<file path="src/rtl/draw_menu_if.sv">
// vga_if: one VGA timing/pixel stream as produced by the timing generator.
//   hcount/vcount : 11-bit pixel counters (1344x806 total, 1024x768 active)
//   hsync/vsync   : sync pulses
//   hblnk/vblnk   : blanking flags
//   rgb           : {r,g,b}, 4 bits each
// The "source" modport drives the stream. The "sink" modport receives it.
interface vga_if;
  logic [10:0] hcount;
  logic [10:0] vcount;
  logic        hsync;
  logic        vsync;
  logic        hblnk;
  logic        vblnk;
  logic [11:0] rgb;

  modport source (output hcount, vcount, hsync, vsync, hblnk, vblnk, rgb);
  modport sink   (input  hcount, vcount, hsync, vsync, hblnk, vblnk, rgb);
endinterface

</file>
<file path="src/rtl/draw_menu.sv">
// draw_menu: overlays the scaled title/menu picture on a VGA stream.
//   clk        : pixel clock, all logic on the rising edge
//   rst        : synchronous, active-high reset
//   start_game : 1 = game running, the picture is suppressed (pass-through)
//   rgb_pixel  : image ROM data, valid one clock after pixel_addr
//   pixel_addr : image ROM address {y_img, x_img}
//   in         : incoming VGA stream
//   out        : the same stream delayed by exactly two clocks, with the picture applied
//
// Stage 1 registers the stream and issues the ROM address.
// Stage 2 registers the stream again. The ROM answers during stage 2, so the rgb
// select is a mux of the stage-2 copies and rgb_pixel. This keeps every field at
// the same two-clock latency.
module draw_menu #(
  parameter int IMG_W       = 128,
  parameter int IMG_H       = 96,
  parameter int SCALE_SHIFT = 3,
  parameter int ADDR_W      = 14
) (
  input  logic              clk,
  input  logic              rst,
  input  logic              start_game,
  input  logic [11:0]       rgb_pixel,
  output logic [ADDR_W-1:0] pixel_addr,
  vga_if.sink               in,
  vga_if.source             out
);

  localparam int          XW    = $clog2(IMG_W);
  localparam logic [10:0] X_MAX = 11'(IMG_W - 1);
  localparam logic [10:0] Y_MAX = 11'(IMG_H - 1);
  localparam logic [10:0] H_PIX = 11'(IMG_W << SCALE_SHIFT);
  localparam logic [10:0] V_PIX = 11'(IMG_H << SCALE_SHIFT);

  // Address generation. Image coordinates are saturated to the image size.
  // This keeps the address inside the ROM even during blanking.
  logic [10:0]       x_img;
  logic [10:0]       y_img;
  logic [10:0]       x_clamp;
  logic [10:0]       y_clamp;
  logic [ADDR_W-1:0] addr_next;
  logic              in_img_next;

  always_comb begin
    x_img       = in.hcount >> SCALE_SHIFT;
    y_img       = in.vcount >> SCALE_SHIFT;
    x_clamp     = (x_img > X_MAX) ? X_MAX : x_img;
    y_clamp     = (y_img > Y_MAX) ? Y_MAX : y_img;
    addr_next   = (ADDR_W'(y_clamp) << XW) | ADDR_W'(x_clamp);
    in_img_next = (in.hcount < H_PIX) && (in.vcount < V_PIX);
  end

  // Stage 1
  logic [10:0] s1_hcount;
  logic [10:0] s1_vcount;
  logic        s1_hsync;
  logic        s1_vsync;
  logic        s1_hblnk;
  logic        s1_vblnk;
  logic [11:0] s1_rgb;
  logic        s1_in_img;
  logic        s1_start;

  always_ff @(posedge clk) begin
    if (rst) begin
      s1_hcount  <= '0;
      s1_vcount  <= '0;
      s1_hsync   <= 1'b0;
      s1_vsync   <= 1'b0;
      s1_hblnk   <= 1'b0;
      s1_vblnk   <= 1'b0;
      s1_rgb     <= '0;
      s1_in_img  <= 1'b0;
      s1_start   <= 1'b0;
      pixel_addr <= '0;
    end else begin
      s1_hcount  <= in.hcount;
      s1_vcount  <= in.vcount;
      s1_hsync   <= in.hsync;
      s1_vsync   <= in.vsync;
      s1_hblnk   <= in.hblnk;
      s1_vblnk   <= in.vblnk;
      s1_rgb     <= in.rgb;
      s1_in_img  <= in_img_next;
      // start_game travels with its pixel, so a mid-frame switch lands on a pixel boundary.
      s1_start   <= start_game;
      pixel_addr <= addr_next;
    end
  end

  // Stage 2
  logic [10:0] s2_hcount;
  logic [10:0] s2_vcount;
  logic        s2_hsync;
  logic        s2_vsync;
  logic        s2_hblnk;
  logic        s2_vblnk;
  logic [11:0] s2_rgb;
  logic        s2_in_img;
  logic        s2_start;

  always_ff @(posedge clk) begin
    if (rst) begin
      s2_hcount <= '0;
      s2_vcount <= '0;
      s2_hsync  <= 1'b0;
      s2_vsync  <= 1'b0;
      s2_hblnk  <= 1'b0;
      s2_vblnk  <= 1'b0;
      s2_rgb    <= '0;
      s2_in_img <= 1'b0;
      s2_start  <= 1'b0;
    end else begin
      s2_hcount <= s1_hcount;
      s2_vcount <= s1_vcount;
      s2_hsync  <= s1_hsync;
      s2_vsync  <= s1_vsync;
      s2_hblnk  <= s1_hblnk;
      s2_vblnk  <= s1_vblnk;
      s2_rgb    <= s1_rgb;
      s2_in_img <= s1_in_img;
      s2_start  <= s1_start;
    end
  end

  // Colour select. rgb_pixel belongs to the pixel now in stage 2.
  // After reset every stage-2 flag is clear, so rgb is 0.
  logic [11:0] rgb_sel;

  always_comb begin
    rgb_sel = s2_rgb;
    if (s2_hblnk || s2_vblnk) begin
      rgb_sel = 12'h000;
    end else if (s2_start) begin
      rgb_sel = s2_rgb;
    end else if (s2_in_img) begin
      rgb_sel = rgb_pixel;
    end
  end

  assign out.hcount = s2_hcount;
  assign out.vcount = s2_vcount;
  assign out.hsync  = s2_hsync;
  assign out.vsync  = s2_vsync;
  assign out.hblnk  = s2_hblnk;
  assign out.vblnk  = s2_vblnk;
  assign out.rgb    = rgb_sel;

endmodule

</file>
<file path="src/flat_wrapper.sv">
// flat-port wrapper written by rule: the top's interface ports become plain ports
module draw_menu_flat 
#(
  parameter int IMG_W       = 128,
  parameter int IMG_H       = 96,
  parameter int SCALE_SHIFT = 3,
  parameter int ADDR_W      = 14
)
  (clk, rst, start_game, rgb_pixel, pixel_addr, in_hcount, in_vcount, in_hsync, in_vsync, in_hblnk, in_vblnk, in_rgb, out_hcount, out_vcount, out_hsync, out_vsync, out_hblnk, out_vblnk, out_rgb);
  vga_if in_i ();
  vga_if out_i ();
  input  logic clk;
  input  logic rst;
  input  logic start_game;
  input  logic [11:0] rgb_pixel;
  output logic [ADDR_W-1:0] pixel_addr;
  input wire logic [$bits(in_i.hcount)-1:0] in_hcount;
  input wire logic [$bits(in_i.vcount)-1:0] in_vcount;
  input wire logic [$bits(in_i.hsync)-1:0] in_hsync;
  input wire logic [$bits(in_i.vsync)-1:0] in_vsync;
  input wire logic [$bits(in_i.hblnk)-1:0] in_hblnk;
  input wire logic [$bits(in_i.vblnk)-1:0] in_vblnk;
  input wire logic [$bits(in_i.rgb)-1:0] in_rgb;
  output wire logic [$bits(out_i.hcount)-1:0] out_hcount;
  output wire logic [$bits(out_i.vcount)-1:0] out_vcount;
  output wire logic [$bits(out_i.hsync)-1:0] out_hsync;
  output wire logic [$bits(out_i.vsync)-1:0] out_vsync;
  output wire logic [$bits(out_i.hblnk)-1:0] out_hblnk;
  output wire logic [$bits(out_i.vblnk)-1:0] out_vblnk;
  output wire logic [$bits(out_i.rgb)-1:0] out_rgb;
  assign in_i.hcount = in_hcount;
  assign in_i.vcount = in_vcount;
  assign in_i.hsync = in_hsync;
  assign in_i.vsync = in_vsync;
  assign in_i.hblnk = in_hblnk;
  assign in_i.vblnk = in_vblnk;
  assign in_i.rgb = in_rgb;
  assign out_hcount = out_i.hcount;
  assign out_vcount = out_i.vcount;
  assign out_hsync = out_i.hsync;
  assign out_vsync = out_i.vsync;
  assign out_hblnk = out_i.hblnk;
  assign out_vblnk = out_i.vblnk;
  assign out_rgb = out_i.rgb;
  draw_menu #(.IMG_W(IMG_W), .IMG_H(IMG_H), .SCALE_SHIFT(SCALE_SHIFT), .ADDR_W(ADDR_W)) u_core (.clk(clk), .rst(rst), .start_game(start_game), .rgb_pixel(rgb_pixel), .pixel_addr(pixel_addr), .in(in_i), .out(out_i));
endmodule
</file>
<file path="config.mk">
export PLATFORM = asap7
export DESIGN_NAME = draw_menu_flat
export DESIGN_NICKNAME = d
export VERILOG_FILES = /design/src/rtl/draw_menu_if.sv /design/src/rtl/draw_menu.sv /design/src/flat_wrapper.sv
export SDC_FILE = /design/constraint.sdc
export NUM_CORES = 1
export LEC_CHECK = 0
export ABC_AREA = 1
export BUFFER_PORTS_ARGS = -buffer_cell BUFx2_ASAP7_75t_R
export CAP_MARGIN = 15
export CORE_UTILIZATION = 56
export CORNER = WC
export CTS_BUF_LIST = BUFx16f_ASAP7_75t_R
export CTS_CLUSTER_DIAMETER = 10
export CTS_CLUSTER_SIZE = 40
export DETAILED_ROUTE_END_ITERATION = 8
export PLACE_DENSITY = 0.94
export SLEW_MARGIN = 20
export SYNTH_ARGS = -nofsm -noshare
export SYNTH_HDL_FRONTEND = slang
export SYNTH_SLANG_ARGS = --single-unit
</file>
<file path="constraint.sdc">
# times in ps, capacitances in fF
create_clock -name clk -period 707 [get_ports clk]
set_clock_uncertainty 10 [all_clocks]
set_input_delay 106.05 -clock clk [delete_from_list [all_inputs] [get_ports clk]]
set_output_delay 106.05 -clock clk [all_outputs]
set_load 0.5 [all_outputs]
</file>
Yosys cells after proc, flatten, opt, wreduce, memory -nomap -nowiden:

Index checks and enable logic that the tools add are counted.

* order comparisons: 4
* bitwise gates (word level): 1
* multiplexer cells: 5
* reduce and logical (&&, ||, !) cells: 2

Operator list (count)
* 12-bit two-way mux: 3
* 8-bit by 7-bit greater-than comparator with 1-bit output (second input constant): 2
* 14-bit by 11-bit OR with 14-bit output: 1
* 11-bit by 10-bit less-than comparator with 1-bit output (second input constant): 1
* 11-bit less-than comparator (second input constant): 1
* 8-bit two-way mux: 1
* 7-bit two-way mux: 1
* 1-bit logical AND: 1
* 1-bit logical OR: 1

* bits of input ports: 53
* word-level logic and storage cells: 31
* register bits: 94

Longest topological paths before layout:

Gate-level depths: netlist (run 1).

* depth after elaboration: 3
* mapped depth: 5

Worst setup path after synthesis (run 1):

No wires, ideal clock.

* path type: reg2out
* from: register u_core.s2_hblnk (netlist: u_core.out.hblnk)
* to: output out_rgb[0]
* cell stages (with the launch flop): 4
* arrival: 191.6 ps
* setup slack: 399.3 ps
* path through: DFFHQNx1 -> NAND2x1 -> BUFx5 -> AOI21x1

* longest elaborated chain between the ends: 2

Ends and longest elaborated chain
* from (decl): RTL line draw_menu.sv:96 `logic s2_hblnk;`
* from (signal assigned): RTL line draw_menu.sv:118 `s2_hblnk <= s1_hblnk;`
* 1-bit logical OR: RTL line draw_menu.sv:132 `if (s2_hblnk || s2_vblnk) begin`
* 12-bit two-way mux: RTL line draw_menu.sv:132
* to (decl): RTL line flat_wrapper.sv:30 `output wire logic [$bits(out_i.rgb)-1:0] out_rgb;`

Every way passes these cells.

Worst setup path after layout (run 1):

* from: register u_core.s2_in_img
* to: output out_rgb[7]

* longest elaborated chain between the ends: 3

Ends and longest elaborated chain
* from (decl): RTL line draw_menu.sv:99 `logic s2_in_img;`
* from (signal assigned): RTL line draw_menu.sv:121 `s2_in_img <= s1_in_img;`
* 12-bit two-way mux: RTL line draw_menu.sv:136 `end else if (s2_in_img) begin`
* 12-bit two-way mux: RTL line draw_menu.sv:134 `end else if (s2_start) begin`
* 12-bit two-way mux: RTL line draw_menu.sv:132

Every way passes these cells.

==> impl_metrics.yaml, run 1 <==
timing:
  setup_violations: 0
  min_period_ps: 483.8
  max_slew_margin_pct: 31.36
  worst_slack_ps: 223.2
  fmax_mhz: 2067
  rsz0062_at_grt: "no"
  worst_slew_pin_slew_ps: 219.7
  tns_ps: 0
  post-route-period-util_pct: 68.44
  drv_slew: 0
  holdWs_ps: 58.64
  hold_viol_final: 0
worst_setup_path:
  r2r_cells: 1
  worstPathRequired_ps: 591
  crit_chain: "BUFx3 > BUFx4f > OAI21x1 > AOI21x1 > BUFx2"
  timing.rr.end: "u_core.out.hcount[7]"
  critPathArrivalTime_ps: 368
  startpoint_type: "flop"
  cp_slowest_cell: "DFFHQNx1"
  cpPeakStageDelay_ps: 117
  worstSetupPathType: "reg -> out"
  reg2reg_slack_ps: 570
  critPathCaptureType: "output pin"
  crit_fanout: 6
  r2r-start: "u_core.s1_hcount[7]"
die:
  dieArea_um2: 123.7
  io_pins: 105
  start_util_pct: 57.65
  die-width_um: 11.12
  fp.dieH_um: 11.12
  num_rows: 33
  design.core.area_um2: 80.83
place:
  dp_slack_ps: 269.4
  port_buffers: 104
  place_congestion: 0.5220
  detailed_place_hpwl_um: 545.1
routing:
  drt_iter0_markers: 11
  vias: 2534
  drt-total-wl_um: 676
  wl_per_cell_um: 1.411
  drc: 0
  drt_first_pass_iters: 2
  ant_nets: 0
  vias_per_cell: 5.290
yosys:
  synth-seq-area-share_pct: 58.82
  avgSynthCellArea_um2: 0.1523
  ys_warn_count: 1
  syn-num-nets: 359
  synth_area_um2: 46.60
  netlist_instances: 306
  ys_types: 20
  ys_seq_elements: 94
clock_network:
  cts_hold_buffers: 0
  clk_pin_slew_ps: 17
  tritoncts: "done"
  cts_resized: 0
  clockRootBuffer: "BUFx16f"
  cts.sinks: 94
  numCtsBuffers: 9
  cts_buffer_depth: 2
  cts_setup_buffers: 0
  cts_max_level: 3
  clkLatencyLatePin_ps: 64
grt:
  overflow: 0
  grt_max_degree: 42
  grt_pass1_wl_mm: 1.145
  first_global_vias: 2641
  grtUsageTotal_pct: 7.323
cells_and_area:
  drive_above_1_share_pct: 41.40
  area_delta_synth_final_pct: 23.06
  diodes: 0
  n_fill_cell: 359
  nets: 461
min_path:
  hp-class: "reg -> reg"
  whs_endpoint: "u_core.out.hcount[4]"
  min_from: "u_core.s1_hcount[4]"
  min_path_cells: 1
status:
  outcome: "completed"
power:
  power_leakage_uw: 0.6951
  p_per_area_nw_per_um2: 4753
  peakVddDrop_mv: 2.862
run:
  drv_cap: 0
-- final cells by class --
type	count	area, um2	share of cell area [%]
inverters	61	2.843	4.958
well taps	66	1.925	3.356
repair buffers	109	8.077	14.09
clock inverters	7	0.5249	0.9153
multi-input cells	133	13.68	23.85
flip-flops and latches	94	27.41	47.80
clock buffers	9	2.887	5.034
-- worst max-delay path: cells and delay by family (launching register included) --
family / cells / cell delay [ps]
DFF: 1 / 117
AOI/OAI and AO/OA: 2 / 44
buffers and inverters: 3 / 139
-- through the flow --
| stage | instance area, um2 | utilization [%] | std cells | total power (uW) |
|---|---|---|---|---|
| 2_1_floorplan | 46.60 | - | 306 | 149.5 |
| 3_3_place_gp | 53.52 | 66.22 | 459 | 156.0 |
| 3_5_place_dp | 53.93 | 66.72 | 463 | 156.8 |
| 4_1_cts | 57.34 | 70.94 | 479 | 273.8 |
| 5_1_grt | 57.34 | 70.94 | 479 | 279.0 |
| 6_report | 57.34 | 70.94 | 479 | 272.6 |
-- per-layer routing --
| layer | up-vias | GRT usage [%] | wire, um |
|---|---|---|---|
| M1 | 1096 | - | - |
| M2 | 1230 | 13.43 | 216 |
| M3 | 147 | 14.83 | 327 |
| M4 | 61 | 3.266 | 76 |
| M5 | 0 | 4.478 | 55 |
| M6 | 0 | 0 | 0 |
| M7 | - | 0 | 0 |
-- cells in the final DEF (no fill, tap or decap) --
cell type,instances
NOR2x2,1
AND2x2,33
BUFx3,3
NAND3x1,12
AO21x2,1
INVx5,2
INVx4,1
AOI21x1,18
INVx2,2
NAND2x1,1
DFFHQNx1,94
INVx1,59
BUFx4f,2
OAI21x1,12
NOR2x1,46
INVx6,2
BUFx16f,9
BUFx2,104
INVx3,2
AND2x4,2
OA21x2,7
-- synth_stat cells, drive strengths merged --
| cell type | number | share of area (%) |
|---|---|---|
| OAI21 | 12 | 3.0 |
| AND2 | 35 | 6.8 |
| AOI21 | 18 | 4.5 |
| NAND2 | 1 | 0.19 |
| INV | 61 | 6.1 |
| NOR2 | 47 | 8.9 |
| OA21 | 7 | 1.5 |
| NAND3 | 12 | 4.1 |
| BUF | 18 | 5.7 |
| AO21 | 1 | 0.22 |
| DFFHQN | 94 | 59 |
-- worst max-delay path by stage --
stage	cells after the start	end	from	slack [ps]
6_report	5	out_rgb[7]	u_core.s2_in_img	223
5_1_grt	5	out_rgb[7]	u_core.s2_start	211
4_1_cts	5	out_rgb[7]	u_core.s2_in_img	224
3_5_place_dp	4	u_core.s1_in_img	rst	269
3_3_place_gp	4	out_rgb[1]	u_core.s2_start	242
2_1_floorplan	3	out_rgb[0]	u_core.out.hblnk	399
-- power breakdown --
group	internal, uW	switching, uW	leakage [uW]
logic	11.3	10.0	0.358
clock network	71.5	47.4	0.0714
registers	129	2.26	0.265
total	212	59.7	0.695
-- sequential cells by signal (all words and copies together) (netlist names), 11 cells and up --
| name | count |
|---|---|
| u_core.pixel_addr | 14 |
| u_core.s1_rgb | 12 |
| u_core.s2_rgb | 12 |
| u_core.out.hcount | 11 |
| u_core.out.vcount | 11 |
| u_core.s1_hcount | 11 |
| u_core.s1_vcount | 11 |
-- cell families (layout without fill, tap and decap cells) --
family / count (synthesis) / count (layout) / synth area share (%)
AOI/OAI and AO/OA: 38 / 38 / 9.262
buffers and inverters: 79 / 186 / 11.83
DFF: 94 / 94 / 58.82
and+or+nand+nor: 95 / 95 / 20.09
No activity file was read; power rests on OpenSTA's default activity.
==> inputs of run 2 (changes only) <==
--- a/config.mk
+++ b/config.mk
@@ -8,13 +8,13 @@
 export ABC_AREA = 1
 export BUFFER_PORTS_ARGS = -buffer_cell BUFx2_ASAP7_75t_R
 export CAP_MARGIN = 15
-export CORE_UTILIZATION = 56
+export CORE_UTILIZATION = 47
 export CORNER = WC
 export CTS_BUF_LIST = BUFx16f_ASAP7_75t_R
 export CTS_CLUSTER_DIAMETER = 10
 export CTS_CLUSTER_SIZE = 40
 export DETAILED_ROUTE_END_ITERATION = 8
-export PLACE_DENSITY = 0.94
+export PLACE_DENSITY = 0.86
 export SLEW_MARGIN = 20
 export SYNTH_ARGS = -nofsm -noshare
 export SYNTH_HDL_FRONTEND = slang
==> constraint.sdc (replaced) <==
# times in ps, capacitances in fF
create_clock -name clk -period 430 [get_ports clk]
set_clock_uncertainty 10 [all_clocks]
set_input_delay 64.5 -clock clk [delete_from_list [all_inputs] [get_ports clk]]
set_output_delay 64.5 -clock clk [all_outputs]
set_load 0.5 [all_outputs]
==> run 2 against run 1 <==
Clock-buffer cell count up 2. Routed wire length down 0.59%. Largest power group is now the clock network. Via count down 0.36%. Flip-flop and latch count unchanged. Design area up 1.1%. Critical path depth down 1. Final cell count up 1.0%. First-iteration DRC count rose to 3.2 times the previous value. Largest cell class unchanged.
==> impl_metrics.yaml, run 2 (synthesis results as in run 1) <==
routing:
  wl_per_cell_um: 1.388
  drc: 0
  drt-total-wl_um: 672
  drt_first_pass_iters: 3
  drt_iter0_markers: 35
  vias: 2525
  vias_per_cell: 5.217
  ant_nets: 0
timing:
  tns_ps: 0
  setup_violations: 0
  hold_viol_final: 0
  post-route-period-util_pct: 96.58
  drv_slew: 0
  max_slew_margin_pct: 55.36
  min_period_ps: 415.3
  rsz0062_at_grt: "no"
  worst_slew_pin_slew_ps: 142.9
  fmax_mhz: 2408
cells_and_area:
  drive_above_1_share_pct: 41.26
  nets: 460
  n_fill_cell: 470
  area_delta_synth_final_pct: 24.37
  layout_commonest_cell: "BUFx2"
  final_cell_mix: "BUFx2 (106), DFFHQNx1 (94), INVx1 (59)"
  multi_input_area_um2: 13.68
  largest_register_ffs: 14
  reg_top3: "u_core.pixel_addr: 14 flops, u_core.s1_rgb: 12 flops, u_core.s2_rgb: 12 flops"
  regArea_um2: 27.41
  diodes: 0
  largest-register: "u_core.pixel_addr"
  design_area_um2: 57.96
grt:
  grt_max_degree: 46
  overflow: 0
  grtUsagem3_pct: 12.70
  grt.busiest_layer: "M3"
  gr-usage-m2_pct: 9.665
  grt_pass1_wl_mm: 1.078
  grtUsageTotal_pct: 6.122
  m4_usage_pct: 3.250
  first_global_vias: 2651
die:
  design.core.area_um2: 96.05
  fp.dieH_um: 11.96
  start_util_pct: 48.51
  num_rows: 36
  io_pins: 105
  die-width_um: 11.96
  dieArea_um2: 143.0
clock_network:
  clockRootBuffer: "BUFx16f"
  cts.sinks: 94
  cts_resized: 0
  clkLatencyLatePin_ps: 65
  clk_pin_slew_ps: 18
  cts_hold_buffers: 0
  tritoncts: "done"
  cts_setup_buffers: 0
  numCtsBuffers: 9
  cts_buffer_depth: 2
  cts_max_level: 3
place:
  place_congestion: 0.5530
  port_buffers: 104
  detailed_place_hpwl_um: 528
  post_dp_cell_area_um2: 53.99
status:
  outcome: "completed"
min_path:
  hp-class: "in -> reg"
worst_setup_path:
  crit_fanout: 12
  startpoint_type: "flop"
  critPathCaptureType: "output pin"
  worstSetupPathType: "reg -> out"
  worstPathRequired_ps: 356
  critPathArrivalTime_ps: 341
power:
  power_leakage_uw: 0.7052
  p_per_area_nw_per_um2: 8194
  peakVddDrop_mv: 3.093
  p_total_uw: 474.9
run:
  drv_cap: 0
run 2: changes by cell type in the layout (fill, tap and decap cells not counted), sizes merged:
| cell | previous run | this run |
|---|---|---|
| INV | 68 | 66 |
| BUF | 118 | 119 |
run 2: final timing paths:
kind | startpoint | endpoint | slack (ps) | cells after the start
worst max-delay path | u_core.s2_in_img | out_rgb[8] | 15 | 4
worst min register to register | u_core.s1_vcount[7] | u_core.out.vcount[7] | 59 | 1
worst min-delay path | in_vcount[2] | u_core.s1_vcount[2] | 21 | 2
worst max register to register | u_core.s1_rgb[6] | u_core.s2_rgb[6] | 295 | 1
run 2: power breakdown:
part | leakage [uW] | switching, uW | internal, uW | total, uW
Clock | 0.0849 | 81.4 | 142 | 223
Sequential | 0.265 | 3.48 | 213 | 216
Combinational | 0.355 | 16.7 | 18.4 | 35.4
run 2: cell type report:
class | count | share of cell area [%]
Tap cell | 72 | 3.623
Sequential cell | 94 | 47.30
Inverter | 61 | 4.906
Timing Repair Buffer | 108 | 13.74
Clock buffer | 11 | 6.088
Clock inverter | 5 | 0.7547
Multi-Input combinational cell | 133 | 23.60
run 2: through the flow:
step	worst slack, ps	cells	util, %	hold WS [ps]
after global placement	92.51	468	56.21	61.76
after global routing	5.848	484	60.34	17.76
final	14.69	484	60.34	20.81
after CTS	14.31	484	60.34	18.55
after floorplan	163.9	306	-	61.00
after detailed placement	86.23	468	56.21	62.08
run 2: routing by layer:
layer	routed length (um)	vias up
M5	66	0
M6	0	0
M1	-	1094
M3	317	142
M4	87	70
M7	0	-
M2	201	1219
run 2: critical path: stages, from the launching register on:
cell,delay [ps]
DFFHQNx1,101
BUFx2,79
OAI21x1,38
AOI21x1,21
BUFx2,35
==> inputs of run 3 (changes only) <==
--- a/config.mk
+++ b/config.mk
@@ -8,11 +8,11 @@
 export ABC_AREA = 1
 export BUFFER_PORTS_ARGS = -buffer_cell BUFx2_ASAP7_75t_R
 export CAP_MARGIN = 15
+export CORE_ASPECT_RATIO = 0.5
 export CORE_UTILIZATION = 47
 export CORNER = WC
 export CTS_BUF_LIST = BUFx16f_ASAP7_75t_R
 export CTS_CLUSTER_DIAMETER = 10
-export CTS_CLUSTER_SIZE = 40
 export DETAILED_ROUTE_END_ITERATION = 8
 export PLACE_DENSITY = 0.86
 export SLEW_MARGIN = 20
==> run 3 against run 2 <==
Clock power shrank 6%. Utilization grew 0.32 points. Flip-flop and latch count is the same. Critical path type unchanged. First-iteration DRC count grew 26%. Combinational power is essentially flat.
==> impl_metrics.yaml, run 3 (synthesis results as in run 1) <==
cells_and_area:
  reg_top3: "u_core.pixel_addr: 14 flops, u_core.s1_rgb: 12 flops, u_core.s2_rgb: 12 flops"
  drive_above_1_share_pct: 41.50
  largest-register: "u_core.pixel_addr"
  largest_register_ffs: 14
  layout_commonest_cell: "BUFx2"
  diodes: 0
  nets: 460
  area_delta_synth_final_pct: 23.37
  stdcell_count: 462
  final_cell_mix: "BUFx2 (105), DFFHQNx1 (94), INVx1 (58)"
  n_fill_cell: 463
clock_network:
  cts_buffer_depth: 2
  cts_hold_buffers: 0
  clkLatencyLatePin_ps: 65
  clk_pin_slew_ps: 18
  tritoncts: "done"
  cts_max_level: 3
  numCtsBuffers: 9
  cts.sinks: 94
  cts_resized: 0
  cts_setup_buffers: 0
  clockRootBuffer: "BUFx16f"
min_path:
  min_from: "start_game"
  hp-class: "in -> reg"
  min_path_cells: 2
  whs_endpoint: "u_core.s1_start"
place:
  detailed_place_hpwl_um: 516.7
  dp_slack_ps: 85.20
  place_inst: 446
  place_congestion: 0.5373
  port_buffers: 104
routing:
  vias: 2444
  ant_nets: 0
  drt_first_pass_iters: 3
  wl_m2_um: 202
  drc: 0
  wl_per_cell_um: 1.381
  drt_iter0_markers: 44
  m4WireLength_um: 63
  vias_per_cell: 5.290
  drt-total-wl_um: 638
  m3_length_um: 296
die:
  start_util_pct: 49.17
  fp.dieH_um: 9.041
  die-width_um: 16.08
  dieArea_um2: 145.4
  design.core.area_um2: 94.77
  io_pins: 105
  num_rows: 25
grt:
  grt_pass1_wl_mm: 1.069
  first_global_vias: 2560
  grt_max_degree: 53
  grtUsageTotal_pct: 5.817
  overflow: 0
timing:
  hold_viol_final: 0
  min_period_ps: 413.9
  worst_slack_ps: 16.15
  max_slew_margin_pct: 45.46
  worst_slew_pin_slew_ps: 174.5
  tns_ps: 0
  drv_slew: 0
  fmax_mhz: 2416
  post-route-period-util_pct: 96.25
  setup_violations: 0
  rsz0062_at_grt: "no"
worst_setup_path:
  reg2reg_slack_ps: 294
  r2r-start: "u_core.s1_vcount[9]"
  crit_fanout: 12
  worstPathRequired_ps: 356
  worstSetupPathType: "reg -> out"
  startpoint_type: "flop"
  critPathArrivalTime_ps: 339
  timing.rr.end: "u_core.out.vcount[9]"
  r2r_cells: 1
  critPathCaptureType: "output pin"
power:
  power_leakage_uw: 0.6990
  p_per_area_nw_per_um2: 8016
  peakVddDrop_mv: 3.833
run:
  drv_cap: 0
status:
  outcome: "completed"
-- run 3: cell count changes in the layout (fill, tap and decap cells not counted) --
cell and delta:
INVx1 -1, BUFx3 +1, BUFx2 -1, CKINVDCx6p67 +2, BUFx16f -2, INVx5 +2, INVx2 -1
-- run 3: through the flow --
step | total power, uW | utilization, % | area (um2) | hold WS [ps]
2_1_floorplan | 245.4 | - | 46.60 | 61.00
4_1_cts | 464.7 | 60.66 | 57.49 | 20.21
5_1_grt | 473.3 | 60.66 | 57.49 | 17.41
3_3_place_gp | 256.7 | 56.31 | 53.36 | 61.82
6_report | 460.8 | 60.66 | 57.49 | 20.95
3_5_place_dp | 257.2 | 56.31 | 53.36 | 62.08
-- run 3: how the worst max path moves through the flow --
stage	to	start	cells past startpoint	slack [ps]
global route	out_rgb[7]	u_core.s2_start	4	4
floorplan	out_rgb[0]	u_core.out.hblnk	3	164
detailed placement	out_rgb[7]	u_core.s2_start	4	85
global placement	out_rgb[6]	u_core.s2_start	4	94
finish	out_rgb[7]	u_core.s2_start	4	16
CTS	out_rgb[7]	u_core.s2_start	4	14
-- run 3: worst max-delay path: stages (launching register included) --
cell      delay, ps
DFFHQNx1         94
BUFx2            77
NAND3x1          45
AOI21x1          20
BUFx2            35
-- run 3: cell type report --
| cell class | count | area [um2] | share of cell area [%] |
|---|---|---|---|
| repair buffers | 108 | 7.975 | 13.87 |
| clock buffers | 9 | 2.887 | 5.022 |
| multi-input cells | 133 | 13.68 | 23.79 |
| flip-flops and latches | 94 | 27.41 | 47.68 |
| inverters | 61 | 2.843 | 4.945 |
| well taps | 50 | 1.458 | 2.536 |
| clock inverters | 7 | 1.239 | 2.156 |
-- run 3: layer usage --
metal / part of all wire, % / up-vias / track usage, %
M7: 0 / - / 0
M6: 0 / 0 / 0
M5: 12 / 0 / 4.332
M4: 9.9 / 82 / 3.409
M3: 46 / 132 / 11.51
M2: 32 / 1136 / 9.586
M1: - / 1094 / -
-- run 3: power by group --
part / leakage, uW / internal, uW / switching [uW]
clock: 0.0779 / 122 / 86.9
sequential: 0.265 / 212 / 3.38
combinational: 0.356 / 18.5 / 16.5
total: 0.699 / 353 / 107
